**src/rtl/led_pwm_dev_if.sv**
```systemverilog
// Bus interface for the LED PWM peripheral: 16-bit 68000-style local bus with
// upper/lower byte strobes, a read/write select and a registered acknowledge.
//   data_write : write data, [15:8] even byte, [7:0] odd byte
//   data_read  : registered read data
//   addr       : byte address within the block (addr[0] ignored)
//   uds / lds  : upper / lower byte strobes
//   rw         : 1 = read, 0 = write
//   ack        : registered acknowledge, one cycle after a strobe
interface led_pwm_dev_if;
  logic [15:0] data_write;
  logic [15:0] data_read;
  logic [7:0]  addr;
  logic        uds;
  logic        lds;
  logic        rw;
  logic        ack;

  modport master (
    output data_write, addr, uds, lds, rw,
    input  data_read, ack
  );

  modport slave (
    input  data_write, addr, uds, lds, rw,
    output data_read, ack
  );
endinterface

```
**src/rtl/led_pwm_dev.sv**
```systemverilog
// LED PWM peripheral: NUM_LEDS channels, each with enable, PWM brightness and
// an optional blink gate. One shared prescaler drives a single PWM counter;
// frame wraps drive a blink phase toggle. Duty values are double-buffered and
// move into the shadow copies only at frame boundaries.
//   clk     : system clock
//   reset_n : asynchronous active-low reset
//   bus     : slave side of led_pwm_dev_if
//   leds    : registered LED drive, 1 = on
module led_pwm_dev #(
  parameter int unsigned NUM_LEDS = 8,
  parameter int unsigned PWM_BITS = 8
) (
  input  logic                clk,
  input  logic                reset_n,
  led_pwm_dev_if.slave        bus,
  output logic [NUM_LEDS-1:0] leds
);

  typedef logic [PWM_BITS-1:0] duty_t;

  localparam duty_t      DutyMax    = '1;
  localparam logic [6:0] WEnable    = 7'h00;
  localparam logic [6:0] WBlink     = 7'h01;
  localparam logic [6:0] WPrescale  = 7'h02;
  localparam logic [6:0] WBlinkPer  = 7'h03;
  localparam logic [6:0] WStatus    = 7'h04;

  logic [NUM_LEDS-1:0] enable_q, enable_d;
  logic [NUM_LEDS-1:0] blink_q, blink_d;
  logic [NUM_LEDS-1:0] leds_q, leds_d;
  logic [15:0]         prescale_q, prescale_d;
  logic [15:0]         blink_period_q, blink_period_d;
  logic [15:0]         pre_cnt_q, pre_cnt_d;
  logic [15:0]         frame_cnt_q, frame_cnt_d;
  logic [15:0]         data_read_q, data_read_d;
  duty_t               pwm_cnt_q, pwm_cnt_d;
  duty_t               duty_q [NUM_LEDS];
  duty_t               duty_d [NUM_LEDS];
  duty_t               shadow_q [NUM_LEDS];
  duty_t               shadow_d [NUM_LEDS];
  logic                pending_q, pending_d;
  logic                phase_q, phase_d;
  logic                ack_q, ack_d;

  logic                strobe, wr, rd;
  logic [6:0]          word;
  logic [15:0]         lane_mask;
  logic                tick, frame_end;
  logic [NUM_LEDS-1:0] duty_sel;
  logic                duty_write;
  logic [15:0]         rdata;
  logic                unused_addr0;

  function automatic logic [15:0] merge(input logic [15:0] old_v, input logic [15:0] new_v,
                                        input logic [15:0] mask);
    return (old_v & ~mask) | (new_v & mask);
  endfunction

  assign strobe       = bus.uds | bus.lds;
  assign wr           = strobe & ~bus.rw;
  assign rd           = strobe & bus.rw;
  assign word         = bus.addr[7:1];
  assign unused_addr0 = bus.addr[0];
  assign lane_mask    = {{8{bus.uds}}, {8{bus.lds}}};
  assign tick         = (pre_cnt_q == prescale_q);
  assign frame_end    = tick && (pwm_cnt_q == DutyMax);

  // DUTY[i] lives at word 8 + i; words past NUM_LEDS decode to nothing.
  always_comb begin
    for (int i = 0; i < NUM_LEDS; i++) begin
      duty_sel[i] = (word == 7'(8 + i));
    end
  end

  assign duty_write = wr & (|duty_sel);

  always_comb begin
    rdata = '0;
    case (word)
      WEnable:   rdata = 16'(enable_q);
      WBlink:    rdata = 16'(blink_q);
      WPrescale: rdata = prescale_q;
      WBlinkPer: rdata = blink_period_q;
      WStatus:   rdata = {14'd0, pending_q, phase_q};
      default: begin
        for (int i = 0; i < NUM_LEDS; i++) begin
          if (duty_sel[i]) rdata = 16'(duty_q[i]);
        end
      end
    endcase
  end

  always_comb begin
    ack_d          = strobe;
    data_read_d    = rd ? (rdata & lane_mask) : 16'd0;
    enable_d       = enable_q;
    blink_d        = blink_q;
    prescale_d     = prescale_q;
    blink_period_d = blink_period_q;
    duty_d         = duty_q;
    shadow_d       = shadow_q;
    pending_d      = pending_q;
    pre_cnt_d      = pre_cnt_q;
    pwm_cnt_d      = pwm_cnt_q;
    frame_cnt_d    = frame_cnt_q;
    phase_d        = phase_q;
    leds_d         = '0;

    if (wr) begin
      case (word)
        WEnable:   enable_d = NUM_LEDS'(merge(16'(enable_q), bus.data_write, lane_mask));
        WBlink:    blink_d = NUM_LEDS'(merge(16'(blink_q), bus.data_write, lane_mask));
        WPrescale: prescale_d = merge(prescale_q, bus.data_write, lane_mask);
        WBlinkPer: blink_period_d = merge(blink_period_q, bus.data_write, lane_mask);
        default: begin
          for (int i = 0; i < NUM_LEDS; i++) begin
            if (duty_sel[i]) begin
              duty_d[i] = PWM_BITS'(merge(16'(duty_q[i]), bus.data_write, lane_mask));
            end
          end
        end
      endcase
    end

    // A PRESCALE write restarts the prescaler so the new rate starts cleanly.
    if (wr && (word == WPrescale)) begin
      pre_cnt_d = '0;
    end else if (tick) begin
      pre_cnt_d = '0;
    end else begin
      pre_cnt_d = pre_cnt_q + 16'd1;
    end

    if (tick) pwm_cnt_d = pwm_cnt_q + 1'b1;

    // Shadows take the pre-edge DUTY values, so a write landing on the
    // frame_end edge waits for the next frame and keeps pending set.
    if (frame_end) begin
      for (int i = 0; i < NUM_LEDS; i++) begin
        shadow_d[i] = duty_q[i];
      end
    end

    if (duty_write) begin
      pending_d = 1'b1;
    end else if (frame_end) begin
      pending_d = 1'b0;
    end

    if (blink_period_q == 16'd0) begin
      phase_d     = 1'b1;
      frame_cnt_d = '0;
    end else if (frame_end) begin
      if (frame_cnt_q == blink_period_q) begin
        phase_d     = ~phase_q;
        frame_cnt_d = '0;
      end else begin
        frame_cnt_d = frame_cnt_q + 16'd1;
      end
    end

    for (int i = 0; i < NUM_LEDS; i++) begin
      leds_d[i] = enable_q[i] &
                  ((shadow_q[i] == DutyMax) | (pwm_cnt_q < shadow_q[i])) &
                  (~blink_q[i] | phase_q);
    end
  end

  always_ff @(posedge clk or negedge reset_n) begin
    if (!reset_n) begin
      ack_q          <= 1'b0;
      data_read_q    <= '0;
      enable_q       <= '0;
      blink_q        <= '0;
      prescale_q     <= '0;
      blink_period_q <= '0;
      duty_q         <= '{default: '0};
      shadow_q       <= '{default: '0};
      pending_q      <= 1'b0;
      pre_cnt_q      <= '0;
      pwm_cnt_q      <= '0;
      frame_cnt_q    <= '0;
      phase_q        <= 1'b0;
      leds_q         <= '0;
    end else begin
      ack_q          <= ack_d;
      data_read_q    <= data_read_d;
      enable_q       <= enable_d;
      blink_q        <= blink_d;
      prescale_q     <= prescale_d;
      blink_period_q <= blink_period_d;
      duty_q         <= duty_d;
      shadow_q       <= shadow_d;
      pending_q      <= pending_d;
      pre_cnt_q      <= pre_cnt_d;
      pwm_cnt_q      <= pwm_cnt_d;
      frame_cnt_q    <= frame_cnt_d;
      phase_q        <= phase_d;
      leds_q         <= leds_d;
    end
  end

  assign bus.ack       = ack_q;
  assign bus.data_read = data_read_q;
  assign leds          = leds_q;

endmodule
```
**src/flat_wrapper.sv**
```systemverilog
// flat-port wrapper written by rule: the top's interface ports become plain ports
module led_pwm_dev_flat 
#(
  parameter int unsigned NUM_LEDS = 8,
  parameter int unsigned PWM_BITS = 8
)
  (clk, reset_n, leds, bus_data_write, bus_addr, bus_uds, bus_lds, bus_rw, bus_data_read, bus_ack);
  led_pwm_dev_if bus_i ();
  input  logic clk;
  input  logic reset_n;
  output logic [NUM_LEDS-1:0] leds;
  input wire logic [$bits(bus_i.data_write)-1:0] bus_data_write;
  input wire logic [$bits(bus_i.addr)-1:0] bus_addr;
  input wire logic [$bits(bus_i.uds)-1:0] bus_uds;
  input wire logic [$bits(bus_i.lds)-1:0] bus_lds;
  input wire logic [$bits(bus_i.rw)-1:0] bus_rw;
  output wire logic [$bits(bus_i.data_read)-1:0] bus_data_read;
  output wire logic [$bits(bus_i.ack)-1:0] bus_ack;
  assign bus_i.data_write = bus_data_write;
  assign bus_i.addr = bus_addr;
  assign bus_i.uds = bus_uds;
  assign bus_i.lds = bus_lds;
  assign bus_i.rw = bus_rw;
  assign bus_data_read = bus_i.data_read;
  assign bus_ack = bus_i.ack;
  led_pwm_dev #(.NUM_LEDS(NUM_LEDS), .PWM_BITS(PWM_BITS)) u_core (.clk(clk), .reset_n(reset_n), .bus(bus_i), .leds(leds));
endmodule
```
**config.mk**
```make
export PLATFORM = asap7
export DESIGN_NAME = led_pwm_dev_flat
export DESIGN_NICKNAME = d
export VERILOG_FILES = /design/src/rtl/led_pwm_dev_if.sv /design/src/rtl/led_pwm_dev.sv /design/src/flat_wrapper.sv
export SDC_FILE = /design/constraint.sdc
export NUM_CORES = 1
export LEC_CHECK = 0
export ABC_CLOCK_PERIOD_IN_PS = 485
export BUFFER_PORTS_ARGS = -buffer_cell BUFx2_ASAP7_75t_R
export CAP_MARGIN = 20
export CORE_MARGIN = 1.2
export CORE_UTILIZATION = 55
export CORNER = TC
export DETAILED_ROUTE_END_ITERATION = 8
export MAX_ROUTING_LAYER = M5
export PLACE_DENSITY = 0.71
export SLEW_MARGIN = 20
export SYNTH_ARGS = -nofsm -noshare
export SYNTH_HDL_FRONTEND = slang
export SYNTH_SLANG_ARGS = --single-unit
```
**constraint.sdc**
```tcl
# times in ps, capacitances in fF
create_clock -name clk -period 485 [get_ports clk]
set_input_delay 48.5 -clock clk [delete_from_list [all_inputs] [get_ports clk]]
set_output_delay 48.5 -clock clk [all_outputs]
set_load 0.5 [all_outputs]
```
==> results.txt, run 1 <==
count of different cell masters after synthesis: 35
worst r2r src: u_core.pre_cnt_q[13]$_DFF_PN0_
R2R Path End: u_core.frame_cnt_q[6]$_DFFE_PN0P_
Syn Inst Count: 1207
clk_skew: 8.13 ps
Vias/cell: 7.79
die width: 20.8 um
top_reg_cell synth: DFFASRHQNx1
Routed WL: 4280 um
pwr dens: 5710 nW/um^2
worst setup path endpoint: u_core.frame_cnt_q[6]$_DFFE_PN0P_
Sw Pwr: 0.000326 W
min Tclk post-route: 431 ps
post-layout util: 0.640
post-route antenna net violation count: 0
setup_tns: 0 ps
via count: 12960
GR peak layer: M2
Clock Power Share: 0.474
Flop pwr share: 0.412
Final Hold Viols: 0
fmax: 2.32 GHz
CTS Buf Count: 30
DP HPWL: 3090 um
r2r setup slk: 54 ps
final period utilization: 0.889
DR WL M3: 1950 um
share of layout cells above drive strength 1: 0.284
M3 usage in global routing: 0.214
gr ovfl total: 0
worst skew pair latency: 104 ps
WL M4: 488 um
RSZ-0062 raised after global routing: no
Min-Delay Path Class: input port to flop
Post-Syn Area: 186 um^2
register clock-pin slew on the reported worst setup and hold paths: 16 ps
Max Slew Vio Count: 0
diode count: 0
worst setup path start: u_core.pre_cnt_q[13]$_DFF_PN0_
fillers: 1744
CP arrival: 513 ps
Register-to-Register Path Depth: 7
clk sink count: 243
CTS HTree Levels: 1
Die H: 20.8 um
WL/cell: 2.57 um
FP Rows: 67
Clock Tree Buf Depth: 3
Gate power share: 0.114
M2 wire length: 1730 um
leak pwr: 167 nW
Internal: 0.000883 W
Port Buffer Count: 52
Seq/Total Area, Yosys: 0.495
Async SR Flop Fraction: 1.00
Switching Share: 0.270
num ports: 54
initial core utilization: 0.562
CTS tree: built
M4 Use GR: 0.0243
Max IR drop VDD: 2580 uV
Max-Cap Viols: 0
die area: 432 um^2
CP startpoint kind: flop
Relative slew margins: 0.394
Clock Tree Root: BUFx4
syn avg cell area: 0.154 um^2
Worst Path Class, Setup: flop to flop
largest net degree at the start of global routing: 84
vias in the first global route: 10940
nets: 1535
drt first pass iters: 4
required time worst endpoint: 566 ps
DRT iter0 DRCs: 406
Critical Path Fanout Max: 15
hold slack: 5.55 ps
CORE AREA: 331 um^2
Synthesis Warnings: 1
Total GRT Usage: 0.153
Global Route M2 Usage: 0.323
post-cts sizing count: 0
Setup violations, final: 0
Worst Tran Pin Value: 194 ps
Final Wtd Congestion: 0.729
status: completed
Synth Register Bits: 243
first-pass GRT wire length: 6450 um
DRC: 0
Crit. End Element: flop
commonest cells after routing, fill and taps aside: 243 x DFFASRHQNx1, 243 x TIEHIx1, 114 x NAND2x1
synthesis-to-layout area growth: 13.9%
-- worst max-delay path, stage by stage (launching register included) --
cell         delay, ps
DFFASRHQNx1         82
XOR2x2              38
OR4x1               43
OR2x2               30
OR5x1               70
OAI21x1             67
AND5x1              57
AO21x1              18
-- final cells by class --
class                           instances  area (um^2)  share of cell area
Clock buffer                           54         8.98              0.0424
Tap cell                              134         3.91              0.0184
Clock inverter                          2        0.146            0.000688
Multi-Input combinational cell        788         83.8               0.395
Timing Repair Buffer                  105         8.14              0.0384
Inverter                               95         4.17              0.0197
Sequential cell                       243         92.1               0.435
Tie cell                              243         10.6              0.0502
-- power by group through the flow --
stage          clock (W)  combinational, W  sequential [W]
4_1_cts         0.000575          0.000136        0.000497
6_report        0.000573          0.000138        0.000498
3_5_place_dp           0          0.000131        0.000507
2_1_floorplan          0          0.000105        0.000497
3_3_place_gp           0          0.000129        0.000507
5_1_grt         0.000596          0.000146        0.000499
-- how the worst min path moves through the flow --
stage | startpoint | to | cells past startpoint
after detailed placement | reset_n | u_core.leds[3]$_DFF_PN0_ | 1
after floorplan | reset_n | u_core.blink_period_q[0]$_DFFE_PN0P_ | 0
after global routing | bus_data_write[15] | u_core.blink_period_q[15]$_DFFE_PN0P_ | 4
after CTS | bus_data_write[8] | u_core.prescale_q[8]$_DFFE_PN0P_ | 4
final | bus_data_write[15] | u_core.blink_period_q[15]$_DFFE_PN0P_ | 4
after global placement | reset_n | u_core.leds[3]$_DFF_PN0_ | 1
-- repair_timing --
item                       in CTS  in global routing
setup buffers                   0                  0
setup endpoints to repair       0                  0
hold endpoints to repair      143                 27
hold buffers                   34                  7
-- cell usage after synthesis, types with 3 or more instances --
master / n / area share
OR5x1: 4 / 0.0025
AND4x1: 5 / 0.0027
BUFx2: 77 / 0.030
XOR2x2: 35 / 0.030
MAJx2: 9 / 0.0064
AO22x1: 7 / 0.0049
AO21x1: 67 / 0.032
AOI22x1: 3 / 0.0024
NAND2x1: 114 / 0.054
DFFASRHQNx1: 243 / 0.50
AO221x1: 8 / 0.0063
INVx1: 95 / 0.022
XNOR2x2: 7 / 0.0060
OA22x2: 30 / 0.024
OR4x1: 34 / 0.019
AOI221x1: 7 / 0.0077
OAI21x1: 10 / 0.0063
AND5x1: 6 / 0.0038
OA31x2: 4 / 0.0047
AOI21x1: 49 / 0.031
AND2x2: 18 / 0.0085
AOI211x1: 6 / 0.0056
OR3x1: 50 / 0.024
NOR2x1: 77 / 0.036
BUFx3: 3 / 0.0014
AND3x1: 56 / 0.026
OA211x2: 24 / 0.015
OR2x2: 22 / 0.010
OAI22x1: 12 / 0.0094
OA21x2: 110 / 0.060
OA222x2: 11 / 0.010
-- per-layer routing --
metal	share of wire	vias to the layer above
M1	-	4548
M2	0.40	7327
M3	0.46	989
M4	0.11	96
M5	0.026	0
M6	0	0
M7	0	-
-- sequential cells by signal, summed over array words and instances (netlist names) --
signal	count
u_core.bus.ack	1
u_core.pwm_cnt_q	8
u_core.enable_q	8
u_core.frame_cnt_q	16
u_core.duty_q	64
u_core.pre_cnt_q	16
u_core.blink_q	8
u_core.prescale_q	16
u_core.shadow_q	64
u_core.pending_q	1
u_core.bus.data_read	16
u_core.blink_period_q	16
u_core.phase_q	1
u_core.leds	8
-- stage by stage --
step | instances | setup WS [ps] | power, W | area, um^2
6_report | 1664 | 53.6 | 0.00121 | 212
2_1_floorplan | 1449 | 84.9 | 0.000602 | 197
3_3_place_gp | 1567 | 67.2 | 0.000637 | 200
3_5_place_dp | 1567 | 60.7 | 0.000638 | 200
5_1_grt | 1664 | 41.0 | 0.00124 | 212
4_1_cts | 1657 | 52.8 | 0.00121 | 211
-- cells by family (layout without fill, tap and decap cells) --
| family | Yosys count | after routing | share of synthesized area |
|---|---|---|---|
| and+or+nand+nor | 387 | 387 | 0.187 |
| xor gates and xnor gates | 42 | 42 | 0.0362 |
| other | 1 | 243 | 0.000235 |
| buffers and inverters | 175 | 256 | 0.0539 |
| DFF | 243 | 243 | 0.495 |
| adders and majority gates | 9 | 9 | 0.00635 |
| AOI/OAI and AO/OA | 350 | 350 | 0.221 |
Power figures use the tool's default switching activity.
==> run 2: changes to the inputs <==
--- a/config.mk
+++ b/config.mk
@@ -10,4 +10,6 @@
 export CAP_MARGIN = 20
+export CELL_PAD_IN_SITES_DETAIL_PLACEMENT = 1
+export CELL_PAD_IN_SITES_GLOBAL_PLACEMENT = 1
 export CORE_MARGIN = 1.2
-export CORE_UTILIZATION = 55
+export CORE_UTILIZATION = 52
 export CORNER = TC
@@ -15,3 +17,3 @@
 export MAX_ROUTING_LAYER = M5
-export PLACE_DENSITY = 0.71
+export PLACE_DENSITY = 0.8
 export SLEW_MARGIN = 20
--- a/constraint.sdc
+++ b/constraint.sdc
@@ -4,2 +4,2 @@
 set_output_delay 48.5 -clock clk [all_outputs]
-set_load 0.5 [all_outputs]
+set_load 10 [all_outputs]
==> results.txt, run 2 (synthesis results as in run 1) <==
Setup violations, final: 0 (unchanged)
clk sink count: 243 (unchanged)
Critical Path Fanout Max: 15 (unchanged)
Vias/cell: 7.91 (was 7.79)
post-cts sizing count: 0 (unchanged)
via count: 13219 (was 12960)
fmax: 2.32 GHz (about the same)
initial core utilization: 0.530 (was 0.562)
status: completed (unchanged)
die width: 21.3 um (was 20.8 um)
Relative slew margins: 0.00950 (was 0.394)
Routed WL: 4620 um (was 4280 um)
die area: 454 um^2 (was 432 um^2)
CTS tree: built (unchanged)
CP arrival: 513 ps (about the same)
worst skew pair latency: 106 ps (was 104 ps)
FP Rows: 69 (was 67)
DRT iter0 DRCs: 407 (was 406)
register clock-pin slew on the reported worst setup and hold paths: 16 ps (about the same)
Port Buffer Count: 52 (unchanged)
synthesis-to-layout area growth: 13.7% (was 13.9%)
Total GRT Usage: 0.157 (was 0.153)
nets: 1545 (was 1535)
M2 wire length: 1820 um (was 1730 um)
crit-path leading delay family: simple AND/OR/NAND/NOR gates (unchanged)
CP cell instances: XOR2x2, OR4x1, OR2x2, OR5x1, OAI21x1, AND5x1, AO21x1 (unchanged)
Worst Tran Pin Value: 317 ps (was 194 ps)
DRC: 0 (unchanged)
WL M4: 521 um (was 488 um)
WL/cell: 2.76 um (was 2.57 um)
CTS HTree Levels: 1 (unchanged)
Max-Cap Viols: 0 (unchanged)
Final Wtd Congestion: 0.723 (was 0.729)
drt first pass iters: 4 (unchanged)
CP max stage delay: 82 ps (about the same)
CP bufs+invs: 0 (unchanged)
CP startpoint kind: flop (unchanged)
Crit. End Element: flop (unchanged)
CTS Buf Count: 30 (unchanged)
setup_tns: 0 ps (unchanged)
Clock Tree Buf Depth: 3 (unchanged)
Final Hold Viols: 0 (unchanged)
num ports: 54 (unchanged)
DR WL M3: 2180 um (was 1950 um)
required time worst endpoint: 567 ps (was 566 ps)
Worst Path Class, Setup: flop to flop (unchanged)
Non-Filler Instances: 1672 (was 1664)
placed insts: 1571 (was 1567)
diode count: 0 (unchanged)
share of layout cells above drive strength 1: 0.286 (was 0.284)
Min-Delay Path Class: input port to asynchronous set/reset pin (was input port to flop)
RSZ-0062 raised after global routing: no (unchanged)
DP HPWL: 3300 um (was 3090 um)
Crit-path slowest cell: DFFASRHQNx1 (unchanged)
gr ovfl total: 0 (unchanged)
final period utilization: 0.889 (about the same)
Die H: 21.3 um (was 20.8 um)
pwr dens: 5390 nW/um^2 (was 5710 nW/um^2)
largest net degree at the start of global routing: 112 (was 84)
vias in the first global route: 11610 (was 10940)
commonest cells after routing, fill and taps aside: 243 x DFFASRHQNx1, 243 x TIEHIx1, 114 x NAND2x1, 114 x BUFx2, 110 x OA21x2 (was 243 x DFFASRHQNx1, 243 x TIEHIx1, 114 x NAND2x1)
min Tclk post-route: 431 ps (about the same)
first-pass GRT wire length: 6910 um (was 6450 um)
leak pwr: 166 nW (was 167 nW)
Max IR drop VDD: 2300 uV (was 2580 uV)
CORE AREA: 351 um^2 (was 331 um^2)
# Post-CTS Setup Buffers: 0 (unchanged)
fillers: 2461 (was 1744)
Max Slew Vio Count: 0 (unchanged)
Clock Tree Root: BUFx4 (unchanged)
post-route antenna net violation count: 0 (unchanged)
Largest regs: u_core.duty_q: 64 flops, u_core.shadow_q: 64 flops (unchanged)
clk_skew: 8.24 ps (was 8.13 ps)
## run 2: cell types whose count changed in the layout (fill, tap and decap cells not counted), sizes merged
cell  before  now
INV       97   95
BUF      159  165
## run 2: final timing paths
kind,startpoint,to,slack [ps],depth (start not counted)
min in group clk,bus_data_write[1],u_core.duty_q[57]$_DFFE_PN0P_,8,3
setup / recovery,u_core.pre_cnt_q[13]$_DFF_PN0_,u_core.frame_cnt_q[9]$_DFFE_PN0P_,54,7
max in group asynchronous,reset_n,u_core.pre_cnt_q[0]$_DFF_PN0_,353,6
hold / removal,reset_n,u_core.shadow_q[38]$_DFFE_PN0P_,2,5
setup reg to reg,u_core.pre_cnt_q[13]$_DFF_PN0_,u_core.frame_cnt_q[9]$_DFFE_PN0P_,54,7
hold reg to reg,u_core.shadow_q[24]$_DFFE_PN0P_,u_core.shadow_q[24]$_DFFE_PN0P_,62,1
## run 2: area by class of cell
cell class | instances | area, um^2 | area share
Timing Repair Buffer | 115 | 9.23 | 0.0436
Sequential cell | 243 | 92.1 | 0.436
Tap cell | 138 | 4.02 | 0.0190
Tie cell | 243 | 10.6 | 0.0503
Clock buffer | 50 | 7.52 | 0.0356
Multi-Input combinational cell | 788 | 83.8 | 0.396
Inverter | 95 | 4.17 | 0.0197
## run 2: repair_timing
| item | CTS | global route |
|---|---|---|
| hold buffers | 45 | 5 |
| setup endpoints to repair | 0 | 0 |
| hold endpoints to repair | 151 | 21 |
## run 2: report_power, final
part	leakage, nW	switching [W]	internal, W
Sequential	41.4	0.0000400	0.000460
Clock	9.98	0.000208	0.000289
Combinational	115	0.0000728	0.0000698
Total	166	0.000321	0.000818
## run 2: worst min-delay path, cell delays in order
cell and delay [ps]:
BUFx2 13, BUFx2 16, BUFx2 17, BUFx6f 17
BUFx6f 27
## run 2: routing by layer
layer,up-vias,GRT usage,share of wire
M5,0,0.0175,0.022
M3,916,0.229,0.47
M7,-,-,0
M1,4562,-,-
M2,7637,0.322,0.39
M4,104,0.0257,0.11
M6,0,-,0
## run 2: stage by stage
step / power, W / setup WS, ps / hold WS (ps) / util / instance area, um^2
2_1_floorplan: 0.000604 / 84.9 / 27.3 / - / 197
3_3_place_gp: 0.000639 / 67.7 / 51.7 / 0.569 / 200
3_5_place_dp: 0.000642 / 63.6 / 52.1 / 0.569 / 200
4_1_cts: 0.00114 / 56.8 / 0.393 / 0.600 / 211
5_1_grt: 0.00117 / 44.3 / 1.37 / 0.602 / 211
6_report: 0.00114 / 54.0 / 1.95 / 0.602 / 211
